**config.mk**
```make
export PLATFORM = ihp-sg13g2
export DESIGN_NAME = memtrol
export DESIGN_NICKNAME = d
export VERILOG_FILES = /design/src/rtl/memtrol.sv
export SDC_FILE = /design/constraint.sdc
export NUM_CORES = 1
export LEC_CHECK = 0
export ABC_AREA = 1
export BUFFER_PORTS_ARGS = -buffer_cell sg13g2_buf_2
export CORE_MARGIN = 20
export CORE_UTILIZATION = 34
export DETAILED_ROUTE_END_ITERATION = 10
export PLACE_DENSITY = 0.64
export SLEW_MARGIN = 10
export SYNTH_ARGS = -nofsm -noshare
export SYNTH_HDL_FRONTEND = slang
export SYNTH_SLANG_ARGS = --single-unit
```
**constraint.sdc**
```tcl
create_clock -name clk -period 1.75 [get_ports clk]
set_input_delay 0.2625 -clock clk [delete_from_list [all_inputs] [get_ports clk]]
set_output_delay 0.2625 -clock clk [all_outputs]
set_load 0.03 [all_outputs]
```
**src/rtl/memtrol.sv**
```systemverilog
// Memory-stage controller: drives a single-outstanding request/response bus for
// loads and stores, aligns store data, extracts load data, and forwards ALU results.
module memtrol #(
    parameter logic [7:0] TIMEOUT = 8'd255
) (
    input  logic        clk,
    input  logic        rst,
    input  logic [4:0]  rd_waddr,
    input  logic [31:0] rd_wdata,
    input  logic [3:0]  byte_sel,
    input  logic        un_sign,
    input  logic        mem_re,
    input  logic        mem_we,
    input  logic [31:0] mem_raddr,
    input  logic [31:0] mem_waddr,
    input  logic [31:0] mem_wdata,
    output logic        bus_req,
    output logic        bus_we,
    output logic [31:0] bus_addr,
    output logic [31:0] bus_wdata,
    output logic [3:0]  bus_wstrb,
    input  logic        bus_gnt,
    input  logic        bus_rvalid,
    input  logic [31:0] bus_rdata,
    output logic        rd_we_o,
    output logic [4:0]  rd_waddr_o,
    output logic [31:0] rd_wdata_o,
    output logic        hold_o,
    output logic        misalign_o,
    output logic        bus_err_o
);

    typedef enum logic [1:0] {
        S_IDLE = 2'd0,
        S_REQ  = 2'd1,
        S_WAIT = 2'd2
    } state_t;

    function automatic logic f_misaligned(input logic [3:0] sel, input logic [1:0] ofs);
        case (sel)
            4'b0011: f_misaligned = ofs[0];
            4'b1111: f_misaligned = (ofs != 2'd0);
            default: f_misaligned = 1'b0;
        endcase
    endfunction

    function automatic logic [31:0] f_load_extract(input logic [31:0] rdata, input logic [3:0] sel,
                                                   input logic [1:0] ofs, input logic sext);
        logic [31:0] sh;
        sh = rdata >> {ofs, 3'b000};
        case (sel)
            4'b0001: f_load_extract = {{24{sext & sh[7]}}, sh[7:0]};
            4'b0011: f_load_extract = {{16{sext & sh[15]}}, sh[15:0]};
            default: f_load_extract = sh;
        endcase
    endfunction

    state_t      r_state;
    state_t      w_state_next;
    logic [7:0]  r_cnt;
    logic [7:0]  w_cnt_inc;
    logic        w_timeout;
    logic        w_abort;
    logic        w_mem_req;
    logic [31:0] w_addr;
    logic        w_misalign;
    logic        w_load_done;

    logic        r_bus_req;
    logic        r_bus_we;
    logic [31:0] r_bus_addr;
    logic [31:0] r_bus_wdata;
    logic [3:0]  r_bus_wstrb;

    logic        r_store;
    logic [1:0]  r_ofs;
    logic [3:0]  r_sel;
    logic        r_sext;
    logic [4:0]  r_rd;

    logic        r_rd_we;
    logic [4:0]  r_rd_waddr;
    logic [31:0] r_rd_wdata;
    logic        r_misalign;
    logic        r_bus_err;

    // A store takes priority when both requests are raised together.
    assign w_mem_req   = mem_re | mem_we;
    assign w_addr      = mem_we ? mem_waddr : mem_raddr;
    assign w_misalign  = f_misaligned(byte_sel, w_addr[1:0]);
    assign w_cnt_inc   = (r_cnt == 8'hFF) ? r_cnt : r_cnt + 8'd1;
    assign w_timeout   = (w_cnt_inc >= TIMEOUT);
    assign w_load_done = (r_state == S_WAIT) && bus_rvalid && !r_store;

    assign hold_o     = (r_state != S_IDLE) || (w_mem_req && !w_misalign);
    assign bus_req    = r_bus_req;
    assign bus_we     = r_bus_we;
    assign bus_addr   = r_bus_addr;
    assign bus_wdata  = r_bus_wdata;
    assign bus_wstrb  = r_bus_wstrb;
    assign rd_we_o    = r_rd_we;
    assign rd_waddr_o = r_rd_waddr;
    assign rd_wdata_o = r_rd_wdata;
    assign misalign_o = r_misalign;
    assign bus_err_o  = r_bus_err;

    // State register.
    always_ff @(posedge clk or negedge rst) begin
        if (!rst) begin
            r_state <= S_IDLE;
        end else begin
            r_state <= w_state_next;
        end
    end

    // Next-state logic; a response seen in REQ is ignored, and rvalid beats the watchdog in WAIT.
    always_comb begin
        w_state_next = r_state;
        w_abort      = 1'b0;
        case (r_state)
            S_IDLE: begin
                if (w_mem_req && !w_misalign) begin
                    w_state_next = S_REQ;
                end else begin
                    w_state_next = S_IDLE;
                end
            end
            S_REQ: begin
                if (w_timeout) begin
                    w_state_next = S_IDLE;
                    w_abort      = 1'b1;
                end else if (bus_gnt) begin
                    w_state_next = S_WAIT;
                end else begin
                    w_state_next = S_REQ;
                end
            end
            S_WAIT: begin
                if (bus_rvalid) begin
                    w_state_next = S_IDLE;
                end else if (w_timeout) begin
                    w_state_next = S_IDLE;
                    w_abort      = 1'b1;
                end else begin
                    w_state_next = S_WAIT;
                end
            end
            default: begin
                w_state_next = S_IDLE;
            end
        endcase
    end

    // Watchdog: held at zero while idle, counts saturating while a transaction is open.
    always_ff @(posedge clk or negedge rst) begin
        if (!rst) begin
            r_cnt <= 8'd0;
        end else if (r_state == S_IDLE) begin
            r_cnt <= 8'd0;
        end else begin
            r_cnt <= w_cnt_inc;
        end
    end

    // Bus request registers: loaded on acceptance, held through REQ, zero otherwise.
    always_ff @(posedge clk or negedge rst) begin
        if (!rst) begin
            r_bus_req   <= 1'b0;
            r_bus_we    <= 1'b0;
            r_bus_addr  <= 32'd0;
            r_bus_wdata <= 32'd0;
            r_bus_wstrb <= 4'd0;
        end else if (w_state_next == S_REQ) begin
            r_bus_req <= 1'b1;
            if (r_state == S_IDLE) begin
                r_bus_we    <= mem_we;
                r_bus_addr  <= {w_addr[31:2], 2'b00};
                r_bus_wdata <= mem_we ? (mem_wdata << {w_addr[1:0], 3'b000}) : 32'd0;
                r_bus_wstrb <= mem_we ? (byte_sel << w_addr[1:0]) : 4'd0;
            end
        end else begin
            r_bus_req   <= 1'b0;
            r_bus_we    <= 1'b0;
            r_bus_addr  <= 32'd0;
            r_bus_wdata <= 32'd0;
            r_bus_wstrb <= 4'd0;
        end
    end

    // Transaction context needed later to shape and route the load response.
    always_ff @(posedge clk or negedge rst) begin
        if (!rst) begin
            r_store <= 1'b0;
            r_ofs   <= 2'd0;
            r_sel   <= 4'd0;
            r_sext  <= 1'b0;
            r_rd    <= 5'd0;
        end else if ((r_state == S_IDLE) && (w_state_next == S_REQ)) begin
            r_store <= mem_we;
            r_ofs   <= w_addr[1:0];
            r_sel   <= byte_sel;
            r_sext  <= un_sign;
            r_rd    <= rd_waddr;
        end
    end

    // Register write-back: forwarded ALU results when idle, extracted data after a load response.
    always_ff @(posedge clk or negedge rst) begin
        if (!rst) begin
            r_rd_we    <= 1'b0;
            r_rd_waddr <= 5'd0;
            r_rd_wdata <= 32'd0;
        end else if (r_state == S_IDLE) begin
            if (w_mem_req) begin
                r_rd_we <= 1'b0;
            end else begin
                r_rd_we    <= (rd_waddr != 5'd0);
                r_rd_waddr <= rd_waddr;
                r_rd_wdata <= rd_wdata;
            end
        end else if (w_load_done) begin
            r_rd_we    <= (r_rd != 5'd0);
            r_rd_waddr <= r_rd;
            r_rd_wdata <= f_load_extract(bus_rdata, r_sel, r_ofs, r_sext);
        end else begin
            r_rd_we <= 1'b0;
        end
    end

    // One-cycle status pulses.
    always_ff @(posedge clk or negedge rst) begin
        if (!rst) begin
            r_misalign <= 1'b0;
            r_bus_err  <= 1'b0;
        end else begin
            r_misalign <= (r_state == S_IDLE) && w_mem_req && w_misalign;
            r_bus_err  <= w_abort;
        end
    end

endmodule
```
==> summary.txt, run 1 <==
Run status -> complete, but fails checks
Failing checks -> max-fanout violations
Reg-to-reg slack, setup -> 0.15 ns
Worst VDD drop -> 17300 uV
Tot Pwr -> 0.0137 W
Wirelength per Cell -> 27.7 um
Syn avg cell area -> 14.1 um2
Top Ports -> 287
DIE WIDTH -> 239 um
RSZ-0062 raised after global routing -> yes
Hold Crit Depth -> 3
Max Cap Violations -> 0
Worst Skew -> 0.00922 ns
Fin. Hold Viols -> 0
DP Wirelength -> 31400 um
Multi-input gate area -> 0.00562 mm2
First-pass GRT wire length -> 56000 um
Power density cells -> 767 mW/mm2
First-pass detailed-route iteration total -> 4
Cell count after synthesis -> 949
Core area -> 0.0382 mm2
Pins over their fanout limit -> 1
Final Wtd Congestion -> 0.640
Register bit total from synthesis -> 130
Post-route DRC -> 0
CTS Sinks -> 130
Post-synthesis cell type count -> 32
WP data required -> 1.99 ns
F_max -> 0.624 GHz
Initial Util -> 0.351
N_diodes -> 0
Critical Path Start Type -> flip-flop
DR WL Metal4 -> 937 um
Tmin final -> 1.60 ns
Leak Pwr -> 1380 nW
Worst r2r path cells -> 12
Clock root buffer -> buf_8
Synthesis-to-finish area growth -> 33.3%
Vias in the first global route -> 7919
Worst Tran Pin Value -> 0.283 ns
Clk buf depth -> 3
Iter 0 DRT Violations -> 329
Final cell count without fillers -> 1361
Endpoints failing setup -> 0
Post-Syn Area -> 0.0134 mm2
Clk Latency, worst-skew pair -> 0.36 ns
Crit Path Class -> reg -> reg
Site Rows -> 51
Die height -> 239 um
Overall routing resource usage -> 0.0861
Initial antenna violation count -> 0
Placed Cells -> 1306
Vias per inst -> 5.52
Largest net degree at the start of global routing -> 17
Rel. slew slack -> 0.887
Port buffer count -> 284
Area leader, netlist -> dfrbpq_1
CTS tree -> done
CP max FO -> 8
Sequential area share after synthesis -> 0.475
CTS buffer count -> 49
Final Slew Violations -> 0
Clk pin slew, worst setup/hold paths -> 0.02 ns
Htree depth -> 5
Via count -> 7516
Final period utilization -> 0.915
Share of cells above drive strength 1 -> 0.271
Fillers -> 2367
N_taps -> 0
Area contributors post-synth -> dfrbpq_1 (48%), o21ai_1 (10%), nand2_1 (9.6%), a21oi_1 (7.0%), inv_1 (4.2%)
WL final -> 37700 um
Syn. warnings -> 1
Register area -> 0.00637 mm2
Top_reg_cell synth -> dfrbpq_1
Routed wl Metal3 -> 18600 um
Post-synth top area share -> 0.475
Worst Setup End Kind -> flip-flop
Global route overflow -> 0
Wire length on Metal2 -> 18100 um
Nets -> 1537
Post-DRT Antenna Nets -> 0
Cts hold-fix bufs -> 0
Arrival time at the worst endpoint -> 1.84 ns
Die ar. -> 0.0569 mm2
Hold Path Class -> in -> reg
-- final cells by class --
type	count	share of cell area
Inverter	108	0.0343
Tie cell	2	0.000813
Timing Repair Buffer	429	0.208
Clock inverter	2	0.000610
Sequential cell	130	0.357
Clock buffer	49	0.0842
Multi-Input combinational cell	641	0.315
-- per-stage QoR --
stage	hold slack [ns]	utilization	instance area, um2	setup TNS, ns	worst slack [ns]
after global routing	0.0759	0.467	17900	-0.0285	-0.00963
after detailed placement	0.281	0.426	16300	-0.124	-0.0259
final	0.0945	0.467	17900	0	0.149
after global placement	0.277	0.426	16300	0	0.0444
after CTS	0.0670	0.466	17800	0	0.00941
after floorplan	0.279	-	13400	0	0.318
-- Yosys cell counts (all sizes together), types with 2 or more instances --
master and count:
nand2 182, o21ai 148, dfrbpq 130, inv 108, a21oi 104, buf 69
nor2 50, nand2b 41, nor2b 31, nand3 30, nand4 21, nor3 8
mux2 7, a221oi 5, a22oi 5, xnor2 4, a21o 2
-- cells in the final DEF (no fill, tap or decap) --
master / instances
nor2_2: 5
and2_1: 1
dfrbpq_1: 129
dfrbpq_2: 1
mux2_1: 7
nor3_1: 6
tielo: 2
nand3b_1: 1
nand3_1: 30
nor2_1: 45
a22oi_1: 5
inv_1: 106
o21ai_1: 148
nand2_1: 178
buf_4: 3
xor2_1: 1
a221oi_1: 5
buf_8: 36
buf_1: 126
buf_16: 16
nand2_2: 4
nand2b_1: 40
nand4_1: 21
nor2b_1: 31
inv_4: 2
inv_8: 1
nand2b_2: 1
a21o_1: 2
nor3_2: 2
a21oi_1: 104
inv_2: 1
xnor2_1: 4
buf_2: 297
-- flip-flops by register name, indices dropped and copies added, names as in the netlist --
| signal | count |
|---|---|
| r_state | 2 |
| r_ofs | 2 |
| rd_waddr_o | 5 |
| r_sext | 1 |
| r_cnt | 8 |
| misalign_o | 1 |
| bus_wstrb | 4 |
| bus_we | 1 |
| rd_wdata_o | 32 |
| r_sel | 4 |
| bus_wdata | 32 |
| bus_err_o | 1 |
| rd_we_o | 1 |
| bus_addr | 30 |
| r_rd | 5 |
| r_store | 1 |
-- worst max-delay path: stages (launching register included) --
cell      delay [ns]
dfrbpq_1        0.20
nand3_1         0.14
nor3_2          0.15
nand4_1         0.15
buf_4           0.12
nand2_1         0.04
nand2_1         0.06
nor2_2          0.07
nand2_2         0.07
nand2_2         0.13
buf_4           0.16
buf_1           0.13
o21ai_1         0.07
-- what timing repair did --
action,4_1_cts,5_1_grt
setup buffers,0,4
hold endpoints to repair,0,0
endpoints found under the setup margin,0,60
resized for setup,0,10
-- routing by layer --
layer   up-vias  part of all wire  track usage
Metal4        2             0.025            0
Metal2     3345              0.48        0.195
Metal5        -           0.00027            0
Metal1     4018                 -            -
Metal3      151              0.49        0.153
-- path summary, 6_finish.rpt --
path,end,startpoint
worst max register to register,bus_wdata[16]$_DFFE_PN0P_,r_cnt[2]$_DFF_PN0_
min in group asynchronous,bus_wdata[9]$_DFFE_PN0P_,rst
worst max-delay path,bus_wdata[16]$_DFFE_PN0P_,r_cnt[2]$_DFF_PN0_
worst min register to register,bus_addr[19]$_DFFE_PN0P_,bus_addr[19]$_DFFE_PN0P_
worst min-delay path,r_rd[3]$_DFFE_PN0P_,rd_waddr[3]
max in group asynchronous,rd_wdata_o[19]$_DFFE_PN0P_,rst
-- power by group --
part | switching, W | internal [W] | total (W)
combinational | 0.00277 | 0.00147 | 0.00424
clock | 0.00110 | 0.00271 | 0.00381
sequential | 0.000328 | 0.00532 | 0.00565
total | 0.00420 | 0.00949 | 0.0137
-- cell families (layout without fill, tap and decap cells) --
logic type,count (synthesis),in the layout,share of synthesized area
simple gates,365,365,0.222
buf+inv,177,588,0.105
flops,130,130,0.475
xor+xnor,5,5,0.00542
compound gates,264,264,0.182
other cells,1,2,0.000542
mux,7,7,0.00948
(Power assumes the default switching activity.)
==> inputs of run 2 (changes only) <==
--- a/config.mk
+++ b/config.mk
@@ -5,7 +5,7 @@
 export SDC_FILE = /design/constraint.sdc
 export NUM_CORES = 1
 export LEC_CHECK = 0
-export ABC_AREA = 1
+export ABC_AREA = 0
 export BUFFER_PORTS_ARGS = -buffer_cell sg13g2_buf_2
 export CORE_MARGIN = 20
 export CORE_UTILIZATION = 34
==> run 2 against run 1 <==
Effect of this change: the run still ends with max-fanout violations unresolved; register-to-register slack improved by 0.14 ns; final cell count fell by 19%; utilization fell by 0.065 points; synthesized cell count fell by 24%; combinational power fell by 2%; sequential power rose by 2%; non-clock buffer count fell by 38; clock skew fell by 0.0026 ns; first-iteration DRC count fell by 14%; critical path depth fell by 6; critical path type is now in -> out.
==> summary.txt, run 2 <==
Synthesis-to-finish area growth -> 34.7% (was 33.3%)
CTS buffer count -> 49 (unchanged)
Slowest CP cell -> mux2_1 (was dfrbpq_1)
Port buffer count -> 284 (unchanged)
CP top delay family -> compound AO/OA/AOI/OAI gates (was simple AND/OR/NAND/NOR gates)
Worst Setup End Kind -> primary output (was flip-flop)
CP max FO -> 8 (unchanged)
WP data required -> 1.49 ns (was 1.99 ns)
Endpoints failing setup -> 0 (unchanged)
Power density cells -> 811 mW/mm2 (was 767 mW/mm2)
N_taps -> 0 (unchanged)
Via count -> 6410 (was 7516)
Leak Pwr -> 1320 nW (was 1380 nW)
Clk Latency, worst-skew pair -> 0.37 ns (was 0.36 ns)
Clock root buffer -> buf_8 (unchanged)
Setup bufs post-CTS -> 0 (unchanged)
Crit path buf inv count -> 2 (was 3)
Count leader, synth -> dfrbpq_1 (was nand2_1)
Global route overflow -> 0 (unchanged)
Final Slew Violations -> 0 (unchanged)
DIE WIDTH -> 232 um (was 239 um)
Share of cells above drive strength 1 -> 0.317 (was 0.271)
RSZ-0062 raised after global routing -> no (was yes)
Pins over their fanout limit -> 1 (unchanged)
Syn avg cell area -> 17.4 um2 (was 14.1 um2)
Crit Path Class -> in -> out (was reg -> reg)
Post-DRT Antenna Nets -> 0 (unchanged)
Worst path max stage delay -> 0.27 ns (was 0.20 ns)
CTS tree -> done (unchanged)
DP Wirelength -> 29100 um (was 31400 um)
Wirelength per Cell -> 31.9 um (was 27.7 um)
Site Rows -> 50 (was 51)
Top_reg_cell synth -> dfrbpq_1 (unchanged)
Crit path cell chain -> buf_2, mux2_1, o21ai_1, a21oi_2, o21ai_1, buf_2 (was nand3_1, nor3_2, nand4_1, buf_4, nand2_1, nand2_1, nor2_2, nand2_2, nand2_2, buf_4, buf_1, o21ai_1)
Critical Path Start Type -> input port (was flip-flop)
Clk pin slew, worst setup/hold paths -> 0.02 ns (about the same)
Vias per inst -> 5.82 (was 5.52)
Overall routing resource usage -> 0.0847 (was 0.0861)
Syn. warnings -> 1 (unchanged)
Worst Skew -> 0.00663 ns (was 0.00922 ns)
CTS Sinks -> 130 (unchanged)
Run status -> complete, but fails checks (unchanged)
Most common cell after layout, fill and taps aside -> buf_2 (unchanged)
Worst VDD drop -> 10800 uV (was 17300 uV)
Placed Cells -> 1050 (was 1306)
WL final -> 35100 um (was 37700 um)
Worst Tran Pin Value -> 0.512 ns (was 0.283 ns)
Hold Path Class -> in -> reg (unchanged)
Cts hold-fix bufs -> 0 (unchanged)
Post-Syn Area -> 0.0125 mm2 (was 0.0134 mm2)
Max Cap Violations -> 0 (unchanged)
Post-CTS sizing -> 0 (unchanged)
Clk buf depth -> 3 (unchanged)
Final period utilization -> 0.851 (was 0.915)
Worst hold slack -> 0.0966 ns (was 0.0945 ns)
Final cell count without fillers -> 1101 (was 1361)
Initial Util -> 0.347 (was 0.351)
Core area -> 0.0362 mm2 (was 0.0382 mm2)
TNS Setup -> 0 ns (unchanged)
Post-synthesis cell type count -> 32 (unchanged)
Most frequent cells in the layout -> buf_2 (293), dfrbpq_1 (130), buf_1 (97) (was buf_2 (297), nand2_1 (178), o21ai_1 (148))
N_diodes -> 0 (unchanged)
Top Ports -> 287 (unchanged)
Cell count after synthesis -> 720 (was 949)
Fin. Hold Viols -> 0 (unchanged)
Area leader, netlist -> dfrbpq_1 (unchanged)
Post-route DRC -> 0 (unchanged)
Arrival time at the worst endpoint -> 1.23 ns (was 1.84 ns)
Failing checks -> max-fanout violations (unchanged)
Initial antenna violation count -> 0 (unchanged)
Post-synth top area share -> 0.508 (was 0.475)
Register bit total from synthesis -> 130 (unchanged)
Nets -> 1277 (was 1537)
Area contributors post-synth -> dfrbpq_1 (51%), mux2_1 (9.5%), a21oi_1 (5.9%), o21ai_1 (5.6%), nand2_1 (4.1%) (was dfrbpq_1 (48%), o21ai_1 (10%), nand2_1 (9.6%), a21oi_1 (7.0%), inv_1 (4.2%))
First-pass detailed-route iteration total -> 4 (unchanged)
Iter 0 DRT Violations -> 282 (was 329)
Vias in the first global route -> 6942 (was 7919)
Rel. slew slack -> 0.796 (was 0.887)
Die height -> 232 um (was 239 um)
Die ar. -> 0.0539 mm2 (was 0.0569 mm2)
Tmin final -> 1.49 ns (was 1.60 ns)
Sequential area share after synthesis -> 0.508 (was 0.475)
Largest net degree at the start of global routing -> 17 (unchanged)
Htree depth -> 5 (unchanged)
Final Wtd Congestion -> 0.617 (was 0.640)
F_max -> 0.671 GHz (was 0.624 GHz)
Commonest cells post-synth -> dfrbpq_1 (130), a21oi_1 (81), o21ai_1 (78) (was nand2_1 (178), o21ai_1 (148), dfrbpq_1 (130))
First-pass GRT wire length -> 51400 um (was 56000 um)
-- run 2: cell types whose count changed in the layout (fill, tap and decap cells not counted), sizes merged, moves of 38 or more --
cell and change:
nor2 -39, o21ai -70, nand2 -111, buf -38
mux2 +59, inv -79
-- run 2: worst min-delay path, stage by stage --
cell	delay (ns)
buf_2	0.07
a22oi_1	0.06
inv_1	0.03
-- run 2: per-layer routing --
layer / wire (um) / GRT usage / vias up
Metal4: 182 / 0.000161 / 0
Metal5: 0 / 0 / -
Metal3: 18400 / 0.158 / 58
Metal1: - / - / 3394
Metal2: 16600 / 0.182 / 2958
-- run 2: where the power goes --
| part | switching, W | internal, W |
|---|---|---|
| sequential | 0.000370 | 0.00538 |
| clock | 0.00110 | 0.00271 |
| combinational | 0.00251 | 0.00163 |
-- run 2: logic make-up (layout without fill, tap and decap cells) --
kind of cell / after synthesis / count (layout) / share of synthesized area
buffers and inverters: 91 / 471 / 0.0566
other: 1 / 2 / 0.000579
and+or+nand+nor: 204 / 204 / 0.140
xor gates and xnor gates: 3 / 3 / 0.00347
DFF: 130 / 130 / 0.508
muxes: 73 / 73 / 0.117
AOI/OAI and AO/OA: 218 / 218 / 0.175
-- run 2: path summary, 6_finish.rpt --
path                                              start                   endpoint  slack, ns  cells after the start
worst min register to register  bus_addr[3]$_DFFE_PN0P_    bus_addr[3]$_DFFE_PN0P_       0.28                      2
max in group asynchronous                           rst   bus_wdata[6]$_DFFE_PN0P_       1.02                      3
min in group asynchronous                           rst  rd_wdata_o[2]$_DFFE_PN0P_       0.16                      1
worst max-delay path                             mem_we                     hold_o       0.26                      6
worst min-delay path                       mem_wdata[4]   bus_wdata[4]$_DFFE_PN0P_        0.1                      3
worst max register to register       r_cnt[1]$_DFF_PN0_   bus_addr[31]$_DFFE_PN0P_       0.29                      7
-- run 2: area by class of cell --
cell class                 instances  area, um2
clock inverter                     2       10.9
fill                            2162      19300
inverter                          29        158
sequential                       130       6370
timing repair buffer             391       3380
tie                                2       14.5
clock buffer                      49       1500
multi-input combinational        498       5460
-- run 2: metrics by stage --
stage                     total power (W)   util  setup WS, ns  area (um2)
after floorplan                   0.00843      -         0.420       12600
after global placement            0.00989  0.425         0.234       15400
after detailed placement          0.00993  0.425         0.167       15400
after CTS                          0.0138  0.467         0.245       16900
after global routing               0.0143  0.467        0.0927       16900
final                              0.0137  0.467         0.261       16900
==> inputs of run 3 (changes only) <==
--- a/config.mk
+++ b/config.mk
@@ -8,9 +8,11 @@
 export ABC_AREA = 0
 export BUFFER_PORTS_ARGS = -buffer_cell sg13g2_buf_2
 export CORE_MARGIN = 20
-export CORE_UTILIZATION = 34
+export CORE_UTILIZATION = 50
+export CTS_BUF_LIST = sg13g2_buf_4 sg13g2_buf_8
 export DETAILED_ROUTE_END_ITERATION = 10
-export PLACE_DENSITY = 0.64
+export PLACE_DENSITY = 0.87
+export SETUP_SLACK_MARGIN = 0.02
 export SLEW_MARGIN = 10
 export SYNTH_ARGS = -nofsm -noshare
 export SYNTH_HDL_FRONTEND = slang
==> run 3 against run 2 <==
Effect of this change: the run still ends with max-fanout violations unresolved; global-route usage grew 2.8 points; clock skew rose by 0.0069 ns; hold slack improved by 0.056 ns; final area down 2.4%; combinational power shrank 1%; register-to-register slack worse by 0.08 ns; routed wire length down 3.9%; die area decreased by 27%; sequential cell count unchanged; setup slack lost 0.054 ns; total power is 6.1% lower; utilization increased by 21 points; critical path type is now reg -> reg.
==> summary.txt, run 3 (synthesis results as in run 2) <==
Clk Latency, worst-skew pair -> 0.31 ns (was 0.37 ns)
Clk pin slew, worst setup/hold paths -> 0.02 ns (about the same)
First-pass detailed-route iteration total -> 5 (was 4)
Failing checks -> max-fanout violations (unchanged)
Iter 0 DRT Violations -> 376 (was 282)
CTS tree -> done (unchanged)
CTS buffer count -> 49 (unchanged)
Global route overflow -> 0 (unchanged)
Via count -> 6596 (was 6410)
Post-route DRC -> 0 (unchanged)
Run status -> complete, but fails checks (unchanged)
Power density cells -> 781 mW/mm2 (was 811 mW/mm2)
Most common cell after layout, fill and taps aside -> buf_2 (unchanged)
WL final -> 33800 um (was 35100 um)
Register area -> 0.00637 mm2 (unchanged)
Final Wtd Congestion -> 0.639 (was 0.617)
Share of cells above drive strength 1 -> 0.317 (about the same)
Tot Pwr -> 0.0129 W (was 0.0137 W)
Die height -> 198 um (was 232 um)
Max Cap Violations -> 0 (unchanged)
WP data required -> 1.92 ns (was 1.49 ns)
Final period utilization -> 0.882 (was 0.851)
Arrival time at the worst endpoint -> 1.71 ns (was 1.23 ns)
First-pass GRT wire length -> 49200 um (was 51400 um)
Worst Tran Pin Value -> 0.568 ns (was 0.512 ns)
Most frequent cells in the layout -> buf_2 (292), dfrbpq_1 (130), buf_1 (93) (was buf_2 (293), dfrbpq_1 (130), buf_1 (97))
Critical Path Start Type -> flip-flop (was input port)
Worst setup margin -> 0.207 ns (was 0.261 ns)
Htree depth -> 5 (unchanged)
Final Slew Violations -> 0 (unchanged)
Fillers -> 1162 (was 2162)
Post-CTS sizing -> 0 (unchanged)
Worst Skew -> 0.0135 ns (was 0.00663 ns)
DR WL Metal4 -> 997 um (was 182 um)
Cts hold-fix bufs -> 0 (unchanged)
Nets -> 1271 (was 1277)
Fin. Hold Viols -> 0 (unchanged)
Endpoints failing setup -> 0 (unchanged)
DIE WIDTH -> 198 um (was 232 um)
F_max -> 0.648 GHz (was 0.671 GHz)
N_diodes -> 0 (unchanged)
CTS Sinks -> 130 (unchanged)
Largest net degree at the start of global routing -> 17 (unchanged)
Post-DP Area -> 0.0153 mm2 (was 0.0154 mm2)
Synthesis-to-finish area growth -> 31.5% (was 34.7%)
DP Wirelength -> 27300 um (was 29100 um)
Worst VDD drop -> 13800 uV (was 10800 uV)
Wirelength per Cell -> 30.8 um (was 31.9 um)
Worst Setup End Kind -> flip-flop (was primary output)
Initial Util -> 0.513 (was 0.347)
Site Rows -> 41 (was 50)
RSZ-0062 raised after global routing -> no (unchanged)
Post-DRT Antenna Nets -> 0 (unchanged)
Top Ports -> 287 (unchanged)
Setup bufs post-CTS -> 0 (unchanged)
Die ar. -> 0.0394 mm2 (was 0.0539 mm2)
Final Instance Area -> 0.0165 mm2 (was 0.0169 mm2)
N_taps -> 0 (unchanged)
Clock root buffer -> buf_8 (unchanged)
Initial antenna violation count -> 0 (unchanged)
Pre-CTS WS -> 0.209 ns (was 0.167 ns)
Tmin final -> 1.54 ns (was 1.49 ns)
Routed wl Metal3 -> 16400 um (was 18400 um)
Hold Path Class -> in -> reg (unchanged)
Crit Path Class -> reg -> reg (was in -> out)
Clk buf depth -> 3 (unchanged)
Overall routing resource usage -> 0.112 (was 0.0847)
Vias per inst -> 6.02 (was 5.82)
Vias in the first global route -> 6809 (was 6942)
Leak Pwr -> 624 nW (was 1320 nW)
Wire length on Metal2 -> 16400 um (was 16600 um)
TNS Setup -> 0 ns (unchanged)
CP max FO -> 8 (unchanged)
Rel. slew slack -> 0.773 (was 0.796)
Port buffer count -> 284 (unchanged)
Pins over their fanout limit -> 1 (unchanged)
Multi-input gate area -> 0.00546 mm2 (unchanged)
Core area -> 0.0245 mm2 (was 0.0362 mm2)
[run 3: cell types whose count changed in the layout (fill, tap and decap cells not counted)]
cell    delta
buf_4      -1
buf_1      -4
buf_8     +16
buf_2      -1
buf_16    -16
[run 3: final timing paths]
kind / cells past startpoint / from / to / slack, ns
setup / recovery: 7 / r_cnt[1]$_DFF_PN0_ / bus_addr[5]$_DFFE_PN0P_ / 0.21
hold / removal: 3 / bus_gnt / r_state[1]$_DFF_PN0_ / 0.15
setup reg to reg: 7 / r_cnt[1]$_DFF_PN0_ / bus_addr[5]$_DFFE_PN0P_ / 0.21
hold reg to reg: 2 / bus_addr[31]$_DFFE_PN0P_ / bus_addr[31]$_DFFE_PN0P_ / 0.28
max in group asynchronous: 3 / rst / bus_wstrb[3]$_DFFE_PN0P_ / 1.02
min in group asynchronous: 1 / rst / bus_wdata[2]$_DFFE_PN0P_ / 0.19
[run 3: cell type report]
class | count | area share
Sequential cell | 130 | 0.386
Timing Repair Buffer | 385 | 0.202
Clock inverter | 2 | 0.000660
Clock buffer | 49 | 0.0701
Inverter | 29 | 0.00957
Tie cell | 2 | 0.000880
Multi-Input combinational cell | 498 | 0.331
[run 3: through the flow]
stage               hold slack, ns  utilization  instances
global placement             0.271        0.626       1044
finish                       0.153        0.674       1095
CTS                          0.129        0.674       1095
global route                 0.113        0.674       1095
floorplan                    0.269            -        721
detailed placement           0.276        0.626       1044
[run 3: report_power, final]
group | internal, W | switching, W
combinational | 0.00161 | 0.00248
clock | 0.00205 | 0.000971
sequential | 0.00538 | 0.000392
total | 0.00903 | 0.00384
[run 3: metal layers]
metal,track usage,part of all wire,vias up
Metal1,-,-,3380
Metal2,0.262,0.49,3041
Metal3,0.192,0.49,175
Metal4,0.00216,0.030,0
Metal5,0,0,-
[run 3: worst max-delay path: stages (launching register included)]
cell and delay, ns:
dfrbpq_1 0.21, nand4_1 0.07, nor3_1 0.07, nor3_1 0.47
buf_1 0.27, buf_1 0.20, nand2_1 0.09, o21ai_1 0.04
